<file path="src/rtl/route_sequencer_if.sv">
// Handshake/bus bundle between the drive block and route_sequencer.
// master drives commands and junction pulses; slave is the sequencer.
interface route_sequencer_if #(
   parameter int DEPTH = 16
);
   localparam int CW = $clog2(DEPTH) + 1;

   logic          wrEn;
   logic [2:0]    wrDir;
   logic          start;
   logic          clear;
   logic          jncArrive;
   logic          jncDone;
   logic [2:0]    tdDir;
   logic [CW-1:0] count;
   logic          full;
   logic          busy;
   logic          routeDone;
   logic          fault;
   logic          wrErr;

   modport master (
      output wrEn, wrDir, start, clear, jncArrive, jncDone,
      input  tdDir, count, full, busy, routeDone, fault, wrErr
   );

   modport slave (
      input  wrEn, wrDir, start, clear, jncArrive, jncDone,
      output tdDir, count, full, busy, routeDone, fault, wrErr
   );
endinterface

</file>
<file path="src/rtl/route_sequencer.sv">
// Junction-decision sequencer: replays a stored turn list with a TURN watchdog.
// Define ROUTE_LOOP_EN to replay the route endlessly instead of stopping in DONE.
module route_sequencer #(
   parameter int DEPTH       = 16,
   parameter int TIMEOUT_CYC = 200_000_000
) (
   input logic               clk,
   input logic               rst,
   route_sequencer_if.slave  bus
);
   localparam int AW = $clog2(DEPTH);
   localparam int CW = AW + 1;

   localparam logic [2:0] S_IDLE  = 3'd0;
   localparam logic [2:0] S_WAIT  = 3'd1;
   localparam logic [2:0] S_TURN  = 3'd2;
   localparam logic [2:0] S_DONE  = 3'd3;
   localparam logic [2:0] S_FAULT = 3'd4;

   localparam logic [2:0]  D_STOP   = 3'd0;
   localparam logic [27:0] TMO_LAST = 28'(TIMEOUT_CYC - 1);

   logic [2:0]    r_state;
   logic [2:0]    r_tbl [DEPTH];
   logic [CW-1:0] r_count;
   logic [CW-1:0] r_rdIdx;
   logic [2:0]    r_tdDir;
   logic          r_fault;
   logic          r_wrErr;
   logic [27:0]   r_tmr;

   logic          w_busy;
   logic          w_full;
   logic          w_wrOk;
   logic          w_wrRej;
   logic [2:0]    w_wrDir;
   logic [CW-1:0] w_cntNxt;
   logic [2:0]    w_dir0;
   logic [CW-1:0] w_idxNxt;
   logic [2:0]    w_dirNxt;
   logic [27:0]   w_tmrNxt;

   assign w_busy   = (r_state == S_WAIT) || (r_state == S_TURN);
   assign w_full   = (r_count == CW'(DEPTH));
   assign w_wrOk   = bus.wrEn && !bus.clear && !w_busy && !w_full;
   assign w_wrRej  = bus.wrEn && !bus.clear && (w_busy || w_full);
   assign w_wrDir  = (bus.wrDir > 3'd4) ? D_STOP : bus.wrDir;
   assign w_cntNxt = w_wrOk ? r_count + 1'b1 : r_count;
   // A write landing in the same cycle as start may be entry 0 itself
   assign w_dir0   = (w_wrOk && r_count == '0) ? w_wrDir : r_tbl[0];
   assign w_idxNxt = r_rdIdx + 1'b1;
   assign w_dirNxt = r_tbl[w_idxNxt[AW-1:0]];
   assign w_tmrNxt = (r_tmr == '1) ? r_tmr : r_tmr + 1'b1;

   always_ff @(posedge clk) begin
      if (w_wrOk) begin
         r_tbl[r_count[AW-1:0]] <= w_wrDir;
      end
   end

   always_ff @(posedge clk or posedge rst) begin
      if (rst) begin
         r_state <= S_IDLE;
         r_count <= '0;
         r_rdIdx <= '0;
         r_tdDir <= D_STOP;
         r_fault <= 1'b0;
         r_wrErr <= 1'b0;
         r_tmr   <= '0;
      end else begin
         r_wrErr <= w_wrRej;
         if (bus.clear) begin
            r_state <= S_IDLE;
            r_count <= '0;
            r_rdIdx <= '0;
            r_tdDir <= D_STOP;
            r_fault <= 1'b0;
            r_tmr   <= '0;
         end else begin
            r_count <= w_cntNxt;
            case (r_state)
               S_IDLE, S_DONE: begin
                  if (bus.start) begin
                     r_rdIdx <= '0;
                     if (w_cntNxt != '0) begin
                        r_state <= S_WAIT;
                        r_tdDir <= w_dir0;
                     end else begin
                        r_state <= S_DONE;
                        r_tdDir <= D_STOP;
                     end
                  end
               end
               S_WAIT: begin
                  if (bus.jncArrive) begin
                     r_state <= S_TURN;
                     r_tmr   <= '0;
                  end
               end
               S_TURN: begin
                  if (bus.jncDone) begin
                     if (w_idxNxt == r_count) begin
`ifdef ROUTE_LOOP_EN
                        r_rdIdx <= '0;
                        r_state <= S_WAIT;
                        r_tdDir <= r_tbl[0];
`else
                        r_rdIdx <= w_idxNxt;
                        r_state <= S_DONE;
                        r_tdDir <= D_STOP;
`endif
                     end else begin
                        r_rdIdx <= w_idxNxt;
                        r_state <= S_WAIT;
                        r_tdDir <= w_dirNxt;
                     end
                  end else begin
                     r_tmr <= w_tmrNxt;
                     if (w_tmrNxt == TMO_LAST) begin
                        r_state <= S_FAULT;
                        r_fault <= 1'b1;
                        r_tdDir <= D_STOP;
                     end
                  end
               end
               S_FAULT: begin
                  r_tdDir <= D_STOP;
               end
               default: begin
                  r_state <= S_IDLE;
                  r_tdDir <= D_STOP;
               end
            endcase
         end
      end
   end

   assign bus.tdDir     = r_tdDir;
   assign bus.count     = r_count;
   assign bus.full      = w_full;
   assign bus.busy      = w_busy;
   assign bus.routeDone = (r_state == S_DONE);
   assign bus.fault     = r_fault;
   assign bus.wrErr     = r_wrErr;
endmodule

</file>
<file path="src/flat_wrapper.sv">
// flat-port wrapper written by rule: the top's interface ports become plain ports
module route_sequencer_flat 
#(
   parameter int DEPTH       = 16,
   parameter int TIMEOUT_CYC = 200_000_000
)
  (clk, rst, bus_wrEn, bus_wrDir, bus_start, bus_clear, bus_jncArrive, bus_jncDone, bus_tdDir, bus_count, bus_full, bus_busy, bus_routeDone, bus_fault, bus_wrErr);
  route_sequencer_if #(.DEPTH(DEPTH)) bus_i ();
  input logic clk;
  input logic rst;
  input wire logic [$bits(bus_i.wrEn)-1:0] bus_wrEn;
  input wire logic [$bits(bus_i.wrDir)-1:0] bus_wrDir;
  input wire logic [$bits(bus_i.start)-1:0] bus_start;
  input wire logic [$bits(bus_i.clear)-1:0] bus_clear;
  input wire logic [$bits(bus_i.jncArrive)-1:0] bus_jncArrive;
  input wire logic [$bits(bus_i.jncDone)-1:0] bus_jncDone;
  output wire logic [$bits(bus_i.tdDir)-1:0] bus_tdDir;
  output wire logic [$bits(bus_i.count)-1:0] bus_count;
  output wire logic [$bits(bus_i.full)-1:0] bus_full;
  output wire logic [$bits(bus_i.busy)-1:0] bus_busy;
  output wire logic [$bits(bus_i.routeDone)-1:0] bus_routeDone;
  output wire logic [$bits(bus_i.fault)-1:0] bus_fault;
  output wire logic [$bits(bus_i.wrErr)-1:0] bus_wrErr;
  assign bus_i.wrEn = bus_wrEn;
  assign bus_i.wrDir = bus_wrDir;
  assign bus_i.start = bus_start;
  assign bus_i.clear = bus_clear;
  assign bus_i.jncArrive = bus_jncArrive;
  assign bus_i.jncDone = bus_jncDone;
  assign bus_tdDir = bus_i.tdDir;
  assign bus_count = bus_i.count;
  assign bus_full = bus_i.full;
  assign bus_busy = bus_i.busy;
  assign bus_routeDone = bus_i.routeDone;
  assign bus_fault = bus_i.fault;
  assign bus_wrErr = bus_i.wrErr;
  route_sequencer #(.DEPTH(DEPTH), .TIMEOUT_CYC(TIMEOUT_CYC)) u_core (.clk(clk), .rst(rst), .bus(bus_i));
endmodule
</file>
<file path="config.mk">
export PLATFORM = ihp-sg13g2
export DESIGN_NAME = route_sequencer_flat
export DESIGN_NICKNAME = d
export VERILOG_FILES = /design/src/rtl/route_sequencer_if.sv /design/src/rtl/route_sequencer.sv /design/src/flat_wrapper.sv
export SDC_FILE = /design/constraint.sdc
export NUM_CORES = 1
export LEC_CHECK = 0
export ABC_AREA = 0
export BUFFER_PORTS_ARGS = -buffer_cell sg13g2_buf_2
export CORE_MARGIN = 20
export CORE_UTILIZATION = 45
export DETAILED_ROUTE_END_ITERATION = 8
export HOLD_SLACK_MARGIN = 0.12
export PLACE_DENSITY_LB_ADDON = 0.12
export REMOVE_ABC_BUFFERS = 1
export SETUP_SLACK_MARGIN = 0.3
export SYNTH_ARGS = -nofsm -noshare
export SYNTH_HDL_FRONTEND = slang
export SYNTH_SLANG_ARGS = --single-unit
</file>
<file path="constraint.sdc">
create_clock -name clk -period 2.85 [get_ports clk]
set_input_delay 0.1425 -clock clk [delete_from_list [all_inputs] [get_ports clk]]
set_output_delay 0.1425 -clock clk [all_outputs]
set_load 0.01 [all_outputs]
</file>
==> results of run 1 <==
==> critical path: cells and delay by family, from the launching register on <==
family,cells,cell delay (ns)
buffers and inverters,1,0.17
AND/OR/NAND/NOR,5,1.16
flip-flops,1,0.23
AO/OA/AOI/OAI,2,0.16
==> worst max path at each step <==
stage                      start                end  slack (ns)  cells after the start
5_1_grt          u_core.r_tmr[5]  u_core.r_state[1]        0.80                      7
4_1_cts          u_core.r_tmr[6]  u_core.r_state[1]        0.98                      7
3_5_place_dp     u_core.r_tmr[6]  u_core.r_state[1]        0.97                      7
2_1_floorplan  u_core.r_state[1]   u_core.r_tmr[11]        1.16                      6
3_3_place_gp     u_core.r_tmr[5]  u_core.r_state[1]        1.04                      7
6_report         u_core.r_tmr[5]    u_core.r_tmr[5]        0.99                      8
==> power breakdown <==
group / total, W / internal, W / switching (W)
clock network: 0.00124 / 0.000842 / 0.000396
registers: 0.00194 / 0.00190 / 0.0000410
logic: 0.000500 / 0.000220 / 0.000280
total: 0.00368 / 0.00296 / 0.000717
==> state kept, by name, summed over array words and instances (netlist names) <==
| register | flops |
|---|---|
| u_core.r_state | 3 |
| u_core.bus.count | 5 |
| u_core.r_tbl | 48 |
| u_core.r_rdIdx | 5 |
| u_core.bus.wrErr | 1 |
| u_core.bus.fault | 1 |
| u_core.bus.tdDir | 3 |
| u_core.r_tmr | 28 |
==> cells by family (layout without fill, tap and decap cells) <==
group / Yosys count / count (layout) / share of synthesized area, %
mux: 66 / 66 / 13.9
flops: 94 / 94 / 46.4
buf+inv: 81 / 116 / 6.62
compound gates: 125 / 125 / 12.2
xor+xnor: 7 / 7 / 1.02
other cells: 1 / 48 / 0.0731
simple gates: 217 / 217 / 19.8
==> per-layer routing <==
| metal | wire length [um] | up-vias | GRT usage (%) |
|---|---|---|---|
| Metal4 | 194 | 0 | 0.0374 |
| Metal2 | 8900 | 1922 | 15.9 |
| Metal1 | - | 2245 | - |
| Metal3 | 8330 | 53 | 11.6 |
| Metal5 | 0 | - | 0 |
==> layout make-up <==
class	instances	share of cell area, %
Inverter	30	1.47
Timing Repair Buffer	67	5.07
Multi-Input combinational cell	415	42.0
Clock buffer	17	6.75
Clock inverter	2	0.0981
Sequential cell	94	41.5
Tie cell	48	3.14
==> cells in the final DEF, fill, tap and decap left out, types with 2 or more instances in the layout <==
| cell type | count |
|---|---|
| mux2_1 | 56 |
| and4_1 | 7 |
| a21oi_1 | 41 |
| nor4_2 | 3 |
| and3_1 | 3 |
| buf_2 | 22 |
| nor2b_1 | 21 |
| buf_1 | 41 |
| mux4_1 | 9 |
| nand4_1 | 11 |
| nor3_1 | 11 |
| o21ai_1 | 61 |
| nand3b_1 | 5 |
| dlygate4sd3_1 | 4 |
| a22oi_1 | 6 |
| xor2_1 | 3 |
| xnor2_1 | 4 |
| nor4_1 | 3 |
| and2_1 | 10 |
| nand3_1 | 21 |
| or2_1 | 5 |
| dfrbpq_1 | 94 |
| inv_1 | 32 |
| a221oi_1 | 2 |
| a21o_1 | 14 |
| nand2_1 | 39 |
| nand2b_1 | 17 |
| nor2_1 | 54 |
| or4_2 | 2 |
| buf_16 | 16 |
| tiehi | 48 |
==> per-stage QoR <==
step,hold slack (ns),utilization (%),total power [W],setup slack (ns)
after floorplan,0.195,-,0.00229,1.16
after global placement,0.290,48.2,0.00244,1.04
after detailed placement,0.292,48.2,0.00245,0.967
after CTS,0.124,52.0,0.00370,0.978
after global routing,0.179,52.1,0.00381,0.800
final,0.167,52.1,0.00368,0.985
==> flow_results.xml, run 1 <==
<?xml version="1.0" encoding="UTF-8"?>
<metrics>
  <group name="status">
    <metric name="run_status" unit="">finished, violations left</metric>
    <metric name="failed_checks" unit="">fanout limit</metric>
  </group>
  <group name="route">
    <metric name="remaining_drc_errors" unit="">0</metric>
    <metric name="wl_per_cell" unit="um">25.9</metric>
    <metric name="route.vias.total" unit="">4220</metric>
    <metric name="routed_wirelength" unit="mm">17.4</metric>
    <metric name="routed_via_density" unit="">6.27</metric>
    <metric name="dr.pass1.iters" unit="">4</metric>
    <metric name="postRouteAntennaNets" unit="">0</metric>
    <metric name="drt_first_iter_violations" unit="">223</metric>
  </group>
  <group name="global_routing">
    <metric name="grt_first_pass_wirelength" unit="mm">28.1</metric>
    <metric name="grt_antenna_before_repair" unit="">0</metric>
    <metric name="all_layer_gr_usage" unit="%">6.77</metric>
    <metric name="first_global_vias" unit="">4362</metric>
    <metric name="grt_max_degree" unit="">17</metric>
    <metric name="globalRouteOverflowTotal" unit="">0</metric>
  </group>
  <group name="floorplan">
    <metric name="ios" unit="">23</metric>
    <metric name="floorplan.initialDensity" unit="%">46.6</metric>
    <metric name="die_area" unit="um^2">35500</metric>
    <metric name="fp-row-count" unit="">38</metric>
    <metric name="num_tap_cells" unit="">0</metric>
    <metric name="fp.coreArea" unit="um^2">21300</metric>
    <metric name="fp.dieH" unit="um">189</metric>
    <metric name="floorplan.die.width" unit="um">189</metric>
  </group>
  <group name="timing">
    <metric name="max-slew-margin-rel" unit="%">86.0</metric>
    <metric name="tightestPinTransition" unit="ns">0.351</metric>
    <metric name="timing_hold_violations_final" unit="">0</metric>
    <metric name="setup_tns" unit="ns">0</metric>
    <metric name="worst_clock_skew" unit="ns">0.00843</metric>
    <metric name="fin_crit_sh" unit="%">65.4</metric>
    <metric name="setup_viol" unit="">0</metric>
    <metric name="pins_over_their_fanout_limit" unit="">1</metric>
    <metric name="rsz_0062_raised_after_global_routing" unit="">no</metric>
    <metric name="final_critical_period" unit="ns">1.86</metric>
    <metric name="timing_max_transition_violations_final" unit="">0</metric>
    <metric name="fmax" unit="MHz">536</metric>
  </group>
  <group name="synthesis">
    <metric name="syn-instance-count" unit="">591</metric>
    <metric name="post_synth_most_frequent_cells" unit="">dfrbpq_1 (94), o21ai_1 (61), mux2_1 (56)</metric>
    <metric name="synthesized_area" unit="um^2">9930</metric>
    <metric name="top_flip_flop_cell_by_instance_count_after_synthesis" unit="">dfrbpq_1</metric>
    <metric name="ys_warn_count" unit="">1</metric>
    <metric name="post-synth-top-area-cell" unit="">dfrbpq_1</metric>
    <metric name="yosysMostFrequentCell" unit="">dfrbpq_1</metric>
    <metric name="synthTopCellsByArea" unit="">dfrbpq_1 (46%), mux2_1 (10%), o21ai_1 (5.6%), nor2_1 (3.9%), a21oi_1 (3.7%)</metric>
    <metric name="postSynthAreaPerCell" unit="um^2">16.8</metric>
    <metric name="count_of_cell_types_in_the_netlist" unit="">38</metric>
    <metric name="synth.yosys.seq_area_share" unit="%">46.4</metric>
    <metric name="synth-seq-cells" unit="">94</metric>
    <metric name="synth_top_area_share" unit="%">46.4</metric>
  </group>
  <group name="clock_network">
    <metric name="clock_tree.root_cell" unit="">buf_8</metric>
    <metric name="ctsLongestPathBuffers" unit="">2</metric>
    <metric name="cts_tree" unit="">done</metric>
    <metric name="htree_levels" unit="">4</metric>
    <metric name="clk_pin_slew_worst_paths" unit="ns">0.03</metric>
    <metric name="cts.hold.buffers_added" unit="">3</metric>
    <metric name="clk_latency" unit="ns">0.30</metric>
    <metric name="cts_buffers" unit="">17</metric>
    <metric name="cts-resized-gates" unit="">0</metric>
    <metric name="clkSinkCount" unit="">94</metric>
    <metric name="postCtsSetupBuffers" unit="">0</metric>
  </group>
  <group name="final_layout">
    <metric name="layout.cell_area.non_filler" unit="um^2">11100</metric>
    <metric name="num-nets-final" unit="">683</metric>
    <metric name="post_route_cells_drive_above_1_share" unit="%">7.43</metric>
    <metric name="multi_input_area" unit="um^2">4660</metric>
    <metric name="diodes" unit="">0</metric>
    <metric name="layoutNonFillerInstCount" unit="">673</metric>
    <metric name="areaGrowthSynthToFinish" unit="%">11.8</metric>
    <metric name="ff_latch_area" unit="um^2">4600</metric>
    <metric name="layout.filler_cells" unit="">1195</metric>
  </group>
  <group name="placement">
    <metric name="gp_routability_congestion" unit="">0.502</metric>
    <metric name="dp.final_hpwl" unit="mm">13.5</metric>
    <metric name="io_buffers" unit="">22</metric>
    <metric name="placed_cells" unit="">650</metric>
    <metric name="instance_area_at_placement" unit="um^2">10300</metric>
  </group>
  <group name="worst_setup_path">
    <metric name="critical_path.reg2reg.endpoint" unit="">u_core.r_tmr[5]</metric>
    <metric name="crit_path_start_kind" unit="">flip-flop</metric>
    <metric name="crit-reg2reg-launch" unit="">u_core.r_tmr[5]</metric>
    <metric name="worst-endpoint-required" unit="ns">3.01</metric>
    <metric name="worst_path_cell_chain" unit="">nand4_1 &gt; nor4_2 &gt; and4_1 &gt; and2_1 &gt; and2_1 &gt; buf_1 &gt; a21oi_1 &gt; o21ai_1</metric>
    <metric name="path_max_fanout" unit="">8</metric>
    <metric name="worst_r2r_path_depth" unit="">8</metric>
    <metric name="arrival" unit="ns">2.03</metric>
    <metric name="worst_path_max_delay_cell" unit="">nor4_2</metric>
    <metric name="criticalPathCategory" unit="">reg2reg</metric>
    <metric name="timing.critical_path.slowest_cell_delay" unit="ns">0.38</metric>
    <metric name="worstSetupEndpointType" unit="">flip-flop</metric>
    <metric name="critical_path_most_common_cell" unit="">and2_1</metric>
    <metric name="reg2reg_slack" unit="ns">0.99</metric>
  </group>
  <group name="min_path">
    <metric name="hold-path-endpoint" unit="">u_core.r_tbl[0][1]</metric>
    <metric name="worst_hold_startpoint" unit="">bus_wrDir[2]</metric>
    <metric name="worstHoldPathCells" unit="">3</metric>
    <metric name="timing.hold.worst.class" unit="">in2reg</metric>
  </group>
  <group name="run">
    <metric name="max_cap_violation_count" unit="">0</metric>
  </group>
  <group name="pwr">
    <metric name="irDropWorstVdd" unit="V">0.00510</metric>
    <metric name="pwr_density_cell" unit="nW/um^2">331</metric>
    <metric name="power.leakage" unit="nW">693</metric>
  </group>
</metrics>
Power figures use the tool's default switching activity.
==> run 2, diff against run 1 <==
clock period = 1.95 ns   (was 2.85 ns; I/O delays follow)
==> run 2 against run 1 <==
Net effect:
- the run still ends with fanout limit unresolved
- critical path depth unchanged
- largest power group unchanged
- setup slack got worse by 0.65 ns
- highest routed layer unchanged
- register-to-register slack got worse by 0.65 ns
- first-iteration DRC count decreased by 5.4%
- combinational power increased by 50%
- global-route usage increased by 0.090 points
- non-clock buffer count increased by 31
- cell count increased by 4.6%
- routed wire length increased by 3.5%
- design area increased by 2.9%
- sequential share of layout area decreased by 0.98 points
- clock power increased by 45%
==> flow_results.xml, run 2 (same netlist as run 1, synthesis figures left out) <==
<?xml version="1.0" encoding="UTF-8"?>
<metrics>
  <group name="clock_network">
    <metric name="clk_latency" unit="ns">0.31</metric>
    <metric name="ctsLongestPathBuffers" unit="">2</metric>
    <metric name="clock_tree.root_cell" unit="">buf_8</metric>
    <metric name="htree_levels" unit="">4</metric>
    <metric name="clkSinkCount" unit="">94</metric>
    <metric name="clk_pin_slew_worst_paths" unit="ns">0.03</metric>
    <metric name="cts_tree" unit="">done</metric>
    <metric name="cts_buffers" unit="">17</metric>
  </group>
  <group name="timing">
    <metric name="rsz_0062_raised_after_global_routing" unit="">yes</metric>
    <metric name="worst_clock_skew" unit="ns">0.0196</metric>
    <metric name="pins_over_their_fanout_limit" unit="">1</metric>
    <metric name="setup_viol" unit="">0</metric>
    <metric name="final_critical_period" unit="ns">1.61</metric>
    <metric name="timing_hold_violations_final" unit="">0</metric>
    <metric name="timing_max_transition_violations_final" unit="">0</metric>
    <metric name="fin_ws" unit="ns">0.340</metric>
    <metric name="fmax" unit="MHz">621</metric>
    <metric name="max-slew-margin-rel" unit="%">82.8</metric>
    <metric name="setup_tns" unit="ns">0</metric>
    <metric name="tightestPinTransition" unit="ns">0.430</metric>
    <metric name="fin_crit_sh" unit="%">82.6</metric>
  </group>
  <group name="global_routing">
    <metric name="grt_antenna_before_repair" unit="">0</metric>
    <metric name="globalRouteOverflowTotal" unit="">0</metric>
    <metric name="grt_first_pass_wirelength" unit="mm">28.3</metric>
    <metric name="grt_max_degree" unit="">17</metric>
    <metric name="first_global_vias" unit="">4364</metric>
    <metric name="all_layer_gr_usage" unit="%">6.86</metric>
  </group>
  <group name="min_path">
    <metric name="hold-path-endpoint" unit="">u_core.r_tbl[0][1]</metric>
    <metric name="timing.hold.worst.class" unit="">in2reg</metric>
    <metric name="worstHoldPathCells" unit="">3</metric>
    <metric name="worst_hold_startpoint" unit="">bus_wrDir[1]</metric>
  </group>
  <group name="final_layout">
    <metric name="areaGrowthSynthToFinish" unit="%">15.0</metric>
    <metric name="post_route_cells_drive_above_1_share" unit="%">10.5</metric>
    <metric name="layout_common_cells" unit="">dfrbpq_1 (82), o21ai_1 (61), buf_1 (60), mux2_1 (56), nor2_1 (54)</metric>
    <metric name="layout.filler_cells" unit="">1188</metric>
    <metric name="num-nets-final" unit="">714</metric>
    <metric name="diodes" unit="">0</metric>
    <metric name="final_core_utilization" unit="%">53.6</metric>
    <metric name="max_ffs_per_register" unit="">48</metric>
    <metric name="layout.cells.most_common" unit="">dfrbpq_1</metric>
  </group>
  <group name="placement">
    <metric name="dp.final_hpwl" unit="mm">13.7</metric>
    <metric name="gp_routability_congestion" unit="">0.514</metric>
    <metric name="io_buffers" unit="">22</metric>
    <metric name="dpl_worst_slack" unit="ns">0.190</metric>
  </group>
  <group name="floorplan">
    <metric name="num_tap_cells" unit="">0</metric>
    <metric name="die_area" unit="um^2">35500</metric>
    <metric name="floorplan.initialDensity" unit="%">46.6</metric>
    <metric name="fp.dieH" unit="um">189</metric>
    <metric name="fp-row-count" unit="">38</metric>
    <metric name="fp.coreArea" unit="um^2">21300</metric>
    <metric name="floorplan.die.width" unit="um">189</metric>
    <metric name="ios" unit="">23</metric>
  </group>
  <group name="route">
    <metric name="wl_metal3" unit="mm">8.25</metric>
    <metric name="routed_wirelength" unit="mm">18.0</metric>
    <metric name="wl_per_cell" unit="um">25.6</metric>
    <metric name="routed_via_density" unit="">6.14</metric>
    <metric name="dr.pass1.iters" unit="">4</metric>
    <metric name="postRouteAntennaNets" unit="">0</metric>
    <metric name="dr_wl_metal4" unit="um">251</metric>
    <metric name="drt_first_iter_violations" unit="">211</metric>
    <metric name="metal2_length" unit="mm">9.53</metric>
    <metric name="remaining_drc_errors" unit="">0</metric>
    <metric name="route.vias.total" unit="">4322</metric>
  </group>
  <group name="worst_setup_path">
    <metric name="worstSetupEndpointType" unit="">flip-flop</metric>
    <metric name="crit-reg2reg-launch" unit="">u_core.r_tmr[5]</metric>
    <metric name="worst-endpoint-required" unit="ns">2.13</metric>
    <metric name="critical_path.startpoint" unit="">u_core.r_tmr[5]</metric>
    <metric name="worst_r2r_path_depth" unit="">8</metric>
    <metric name="critical_path.reg2reg.endpoint" unit="">u_core.r_state[1]</metric>
    <metric name="path_max_fanout" unit="">5</metric>
    <metric name="arrival" unit="ns">1.79</metric>
    <metric name="criticalPathCategory" unit="">reg2reg</metric>
    <metric name="reg2reg_slack" unit="ns">0.34</metric>
    <metric name="crit_path_start_kind" unit="">flip-flop</metric>
  </group>
  <group name="status">
    <metric name="run_status" unit="">finished, violations left</metric>
    <metric name="failed_checks" unit="">fanout limit</metric>
  </group>
  <group name="pwr">
    <metric name="irDropWorstVdd" unit="V">0.00674</metric>
    <metric name="pwr_density_cell" unit="nW/um^2">472</metric>
    <metric name="power.leakage" unit="nW">678</metric>
  </group>
  <group name="run">
    <metric name="max_cap_violation_count" unit="">0</metric>
  </group>
</metrics>
-- run 2: changes by cell type in the layout (fill, tap and decap cells not counted), sizes merged --
cell	change
buf	+28
dlygate4sd3	+3
-- run 2: area by class of cell --
class | count | area (um^2) | area share (%)
multi-input combinational | 415 | 4670 | 40.9
sequential | 94 | 4630 | 40.5
timing repair buffer | 98 | 851 | 7.45
clock buffer | 17 | 749 | 6.56
tie | 48 | 348 | 3.05
inverter | 30 | 163 | 1.43
clock inverter | 2 | 10.9 | 0.0953
-- run 2: critical path: stages (launching register included) --
cell      delay [ns]
dfrbpq_2        0.20
nand4_1         0.17
buf_2           0.13
or4_2           0.26
or4_2           0.21
a22oi_1         0.16
a21oi_2         0.13
nor2_2          0.08
mux2_1          0.16
-- run 2: worst max-delay path by stage --
stage / slack, ns / cells past startpoint / endpoint
4_1_cts: 0.30 / 8 / u_core.r_state[1]
6_report: 0.34 / 8 / u_core.r_state[1]
5_1_grt: 0.22 / 11 / u_core.r_tmr[4]
2_1_floorplan: 0.26 / 6 / u_core.r_tmr[11]
3_3_place_gp: 0.26 / 7 / u_core.r_state[1]
3_5_place_dp: 0.19 / 7 / u_core.r_state[1]
-- run 2: report_power, final --
group	internal (W)	switching, W
Combinational	0.000331	0.000417
Sequential	0.00278	0.0000587
Clock	0.00123	0.000573
-- run 2: what timing repair did --
| item | 4_1_cts | 5_1_grt |
|---|---|---|
| setup buffers | 5 | 14 |
| hold buffers | 6 | 1 |
| pin swaps | 4 | 14 |
| hold endpoints to repair | 10 | 5 |
| setup endpoints to repair | 13 | 23 |
| resized for setup | 1 | 22 |
-- run 2: through the flow --
step           area [um^2]  hold WS [ns]  std cells  power, W
4_1_cts              11200         0.128        689   0.00542
3_5_place_dp         10300         0.291        659   0.00360
5_1_grt              11400         0.158        704   0.00560
3_3_place_gp         10300         0.292        659   0.00358
2_1_floorplan         9780         0.150        587   0.00335
6_report             11400         0.142        704   0.00539
-- run 2: routing by layer --
metal / vias to the layer above / share of wire (%) / GRT usage [%]
Metal5: - / 0 / 0
Metal4: 0 / 1.4 / 0
Metal2: 1970 / 53 / 16.9
Metal1: 2302 / - / -
Metal3: 50 / 46 / 11.2
==> run 3, diff against run 2 <==
clock period = 1.7 ns   (was 1.95 ns; I/O delays follow)
==> run 3 against run 2 <==
Net effect:
- the flow still finishes with violations (fanout limit)
- total power rose by 15%
- critical path type unchanged
- non-clock buffer count up 31
- flip-flop and latch count did not move
- maximum frequency up 2.3%
- die area did not move
- cell count rose by 4.4%
- largest cell class unchanged
- critical path depth up 3
==> flow_results.xml, run 3 (same netlist as run 1, synthesis figures left out) <==
<?xml version="1.0" encoding="UTF-8"?>
<metrics>
  <group name="floorplan">
    <metric name="floorplan.die.width" unit="um">189</metric>
    <metric name="num_tap_cells" unit="">0</metric>
    <metric name="fp.dieH" unit="um">189</metric>
    <metric name="floorplan.initialDensity" unit="%">46.6</metric>
    <metric name="ios" unit="">23</metric>
    <metric name="die_area" unit="um^2">35500</metric>
    <metric name="fp.coreArea" unit="um^2">21300</metric>
    <metric name="fp-row-count" unit="">38</metric>
  </group>
  <group name="final_layout">
    <metric name="layout_common_cells" unit="">dfrbpq_1 (83), buf_1 (77), o21ai_1 (61), mux2_1 (56), tiehi (48)</metric>
    <metric name="max_ffs_per_register" unit="">48</metric>
    <metric name="areaGrowthSynthToFinish" unit="%">18.4</metric>
    <metric name="layout.cells.most_common" unit="">dfrbpq_1</metric>
    <metric name="diodes" unit="">0</metric>
    <metric name="post_route_cells_drive_above_1_share" unit="%">14.6</metric>
    <metric name="num-nets-final" unit="">745</metric>
    <metric name="final_core_utilization" unit="%">55.2</metric>
    <metric name="layoutNonFillerInstCount" unit="">735</metric>
  </group>
  <group name="clock_network">
    <metric name="ctsLongestPathBuffers" unit="">2</metric>
    <metric name="clk_pin_slew_worst_paths" unit="ns">0.03</metric>
    <metric name="clkSinkCount" unit="">94</metric>
    <metric name="cts_tree" unit="">done</metric>
    <metric name="cts_buffers" unit="">17</metric>
    <metric name="htree_levels" unit="">4</metric>
    <metric name="clk_latency" unit="ns">0.30</metric>
    <metric name="clock_tree.root_cell" unit="">buf_8</metric>
  </group>
  <group name="timing">
    <metric name="final_critical_period" unit="ns">1.57</metric>
    <metric name="fmax" unit="MHz">635</metric>
    <metric name="timing_max_transition_violations_final" unit="">0</metric>
    <metric name="rsz_0062_raised_after_global_routing" unit="">yes</metric>
    <metric name="timing_hold_violations_final" unit="">0</metric>
    <metric name="worst_clock_skew" unit="ns">0.00661</metric>
    <metric name="max-slew-margin-rel" unit="%">87.0</metric>
    <metric name="pins_over_their_fanout_limit" unit="">1</metric>
    <metric name="tightestPinTransition" unit="ns">0.327</metric>
    <metric name="setup_tns" unit="ns">0</metric>
    <metric name="setup_viol" unit="">0</metric>
    <metric name="fin_crit_sh" unit="%">92.6</metric>
  </group>
  <group name="route">
    <metric name="wl_per_cell" unit="um">25.7</metric>
    <metric name="route.vias.total" unit="">4509</metric>
    <metric name="postRouteAntennaNets" unit="">0</metric>
    <metric name="routed_wirelength" unit="mm">18.9</metric>
    <metric name="dr.pass1.iters" unit="">5</metric>
    <metric name="drt_first_iter_violations" unit="">220</metric>
    <metric name="routed_via_density" unit="">6.13</metric>
    <metric name="remaining_drc_errors" unit="">0</metric>
  </group>
  <group name="global_routing">
    <metric name="grt_first_pass_wirelength" unit="mm">29.9</metric>
    <metric name="grt-busiest-layer" unit="">Metal2</metric>
    <metric name="metal4_usage_grt" unit="%">0.0873</metric>
    <metric name="globalRouteOverflowTotal" unit="">0</metric>
    <metric name="grt_antenna_before_repair" unit="">0</metric>
    <metric name="gr_util_metal3" unit="%">11.7</metric>
    <metric name="grt.metal2_usage" unit="%">17.7</metric>
    <metric name="grt_max_degree" unit="">17</metric>
    <metric name="all_layer_gr_usage" unit="%">7.19</metric>
    <metric name="first_global_vias" unit="">4581</metric>
  </group>
  <group name="pwr">
    <metric name="combinational_power_share" unit="%">14.4</metric>
    <metric name="netSwitchingFraction" unit="%">19.6</metric>
    <metric name="power.clock.fraction" unit="%">33.2</metric>
    <metric name="power.leakage" unit="nW">664</metric>
    <metric name="net-switching-power" unit="W">0.00122</metric>
    <metric name="internal-power" unit="W">0.00499</metric>
    <metric name="seqPwrFrac" unit="%">52.4</metric>
    <metric name="pwr_density_cell" unit="nW/um^2">529</metric>
    <metric name="irDropWorstVdd" unit="V">0.00770</metric>
  </group>
  <group name="status">
    <metric name="run_status" unit="">finished, violations left</metric>
    <metric name="failed_checks" unit="">fanout limit</metric>
  </group>
  <group name="worst_setup_path">
    <metric name="timing.critical_path.buf_inv" unit="">4</metric>
    <metric name="path_max_fanout" unit="">8</metric>
    <metric name="timing.critical_path.slowest_cell_delay" unit="ns">0.19</metric>
    <metric name="worstSetupEndpointType" unit="">flip-flop</metric>
    <metric name="critical_path_most_common_cell" unit="">buf_2</metric>
    <metric name="worst_path_cell_chain" unit="">nand4_1 &gt; buf_2 &gt; nor4_2 &gt; buf_2 &gt; buf_1 &gt; and4_1 &gt; and2_1 &gt; and2_2 &gt; buf_8 &gt; a21oi_2 &gt; o21ai_1</metric>
    <metric name="arrival" unit="ns">1.74</metric>
    <metric name="worst-endpoint-required" unit="ns">1.87</metric>
    <metric name="timing.critical_path.max_delay_family" unit="">simple AND/OR/NAND/NOR gates</metric>
    <metric name="criticalPathCategory" unit="">reg2reg</metric>
    <metric name="crit_path_start_kind" unit="">flip-flop</metric>
    <metric name="worst_path_max_delay_cell" unit="">dfrbpq_2</metric>
  </group>
  <group name="placement">
    <metric name="placed_cells" unit="">676</metric>
    <metric name="dp.final_hpwl" unit="mm">14.3</metric>
    <metric name="io_buffers" unit="">22</metric>
    <metric name="gp_routability_congestion" unit="">0.500</metric>
  </group>
  <group name="run">
    <metric name="max_cap_violation_count" unit="">0</metric>
  </group>
  <group name="min_path">
    <metric name="timing.hold.worst.class" unit="">in2reg</metric>
  </group>
</metrics>
## run 3: tightest hold or removal path, cell delays in order
cell	delay, ns
buf_2	0.06
nor2b_1	0.10
mux2_1	0.14
## run 3: stage by stage
stage          instance area [um^2]  setup slack (ns)  total power [W]  hold slack, ns
2_1_floorplan                  9780           0.00730          0.00385           0.138
3_3_place_gp                  10500            0.0787          0.00412           0.288
3_5_place_dp                  10500            0.0334          0.00413           0.285
4_1_cts                       11600             0.169          0.00623           0.127
5_1_grt                       11800            0.0551          0.00643           0.141
6_report                      11800             0.126          0.00621           0.134
## run 3: timing repair
item	CTS	global route
endpoints found under the setup margin	48	69
hold endpoints to repair	10	0
hold buffers	6	0
pin swaps	23	17
setup buffers	25	9
resized for setup	24	17
## run 3: layer usage
| metal | part of all wire [%] | wire, um |
|---|---|---|
| Metal2 | 51 | 9680 |
| Metal3 | 45 | 8560 |
| Metal4 | 3.2 | 606 |
| Metal5 | 0 | 0 |
## run 3: power by group through the flow
| stage | sequential, W | combinational, W | clock (W) |
|---|---|---|---|
| 4_1_cts | 0.00325 | 0.000876 | 0.00210 |
| 6_report | 0.00325 | 0.000894 | 0.00207 |
| 3_3_place_gp | 0.00328 | 0.000842 | 0 |
| 3_5_place_dp | 0.00328 | 0.000853 | 0 |
| 5_1_grt | 0.00327 | 0.000987 | 0.00218 |
| 2_1_floorplan | 0.00330 | 0.000549 | 0 |
## run 3: path summary, 6_finish.rpt
path,endpoint,slack [ns],start,cells past startpoint
worst min-delay path,u_core.r_tbl[15][0],0.13,bus_wrDir[2],3
worst min register to register,u_core.bus.tdDir[2],0.30,u_core.bus.tdDir[2],2
worst max-delay path,u_core.r_tmr[5],0.13,u_core.r_tmr[5],11
max in group asynchronous,u_core.r_state[0],1.08,rst,4
worst max register to register,u_core.r_tmr[5],0.13,u_core.r_tmr[5],11
min in group asynchronous,u_core.r_tmr[18],0.16,rst,2
## run 3: layout make-up
cell class	count	area [um^2]
timing repair buffer	129	1120
sequential	94	4620
fill	1167	9550
clock buffer	17	749
multi-input combinational	415	4740
inverter	30	163
tie	48	348
clock inverter	2	10.9
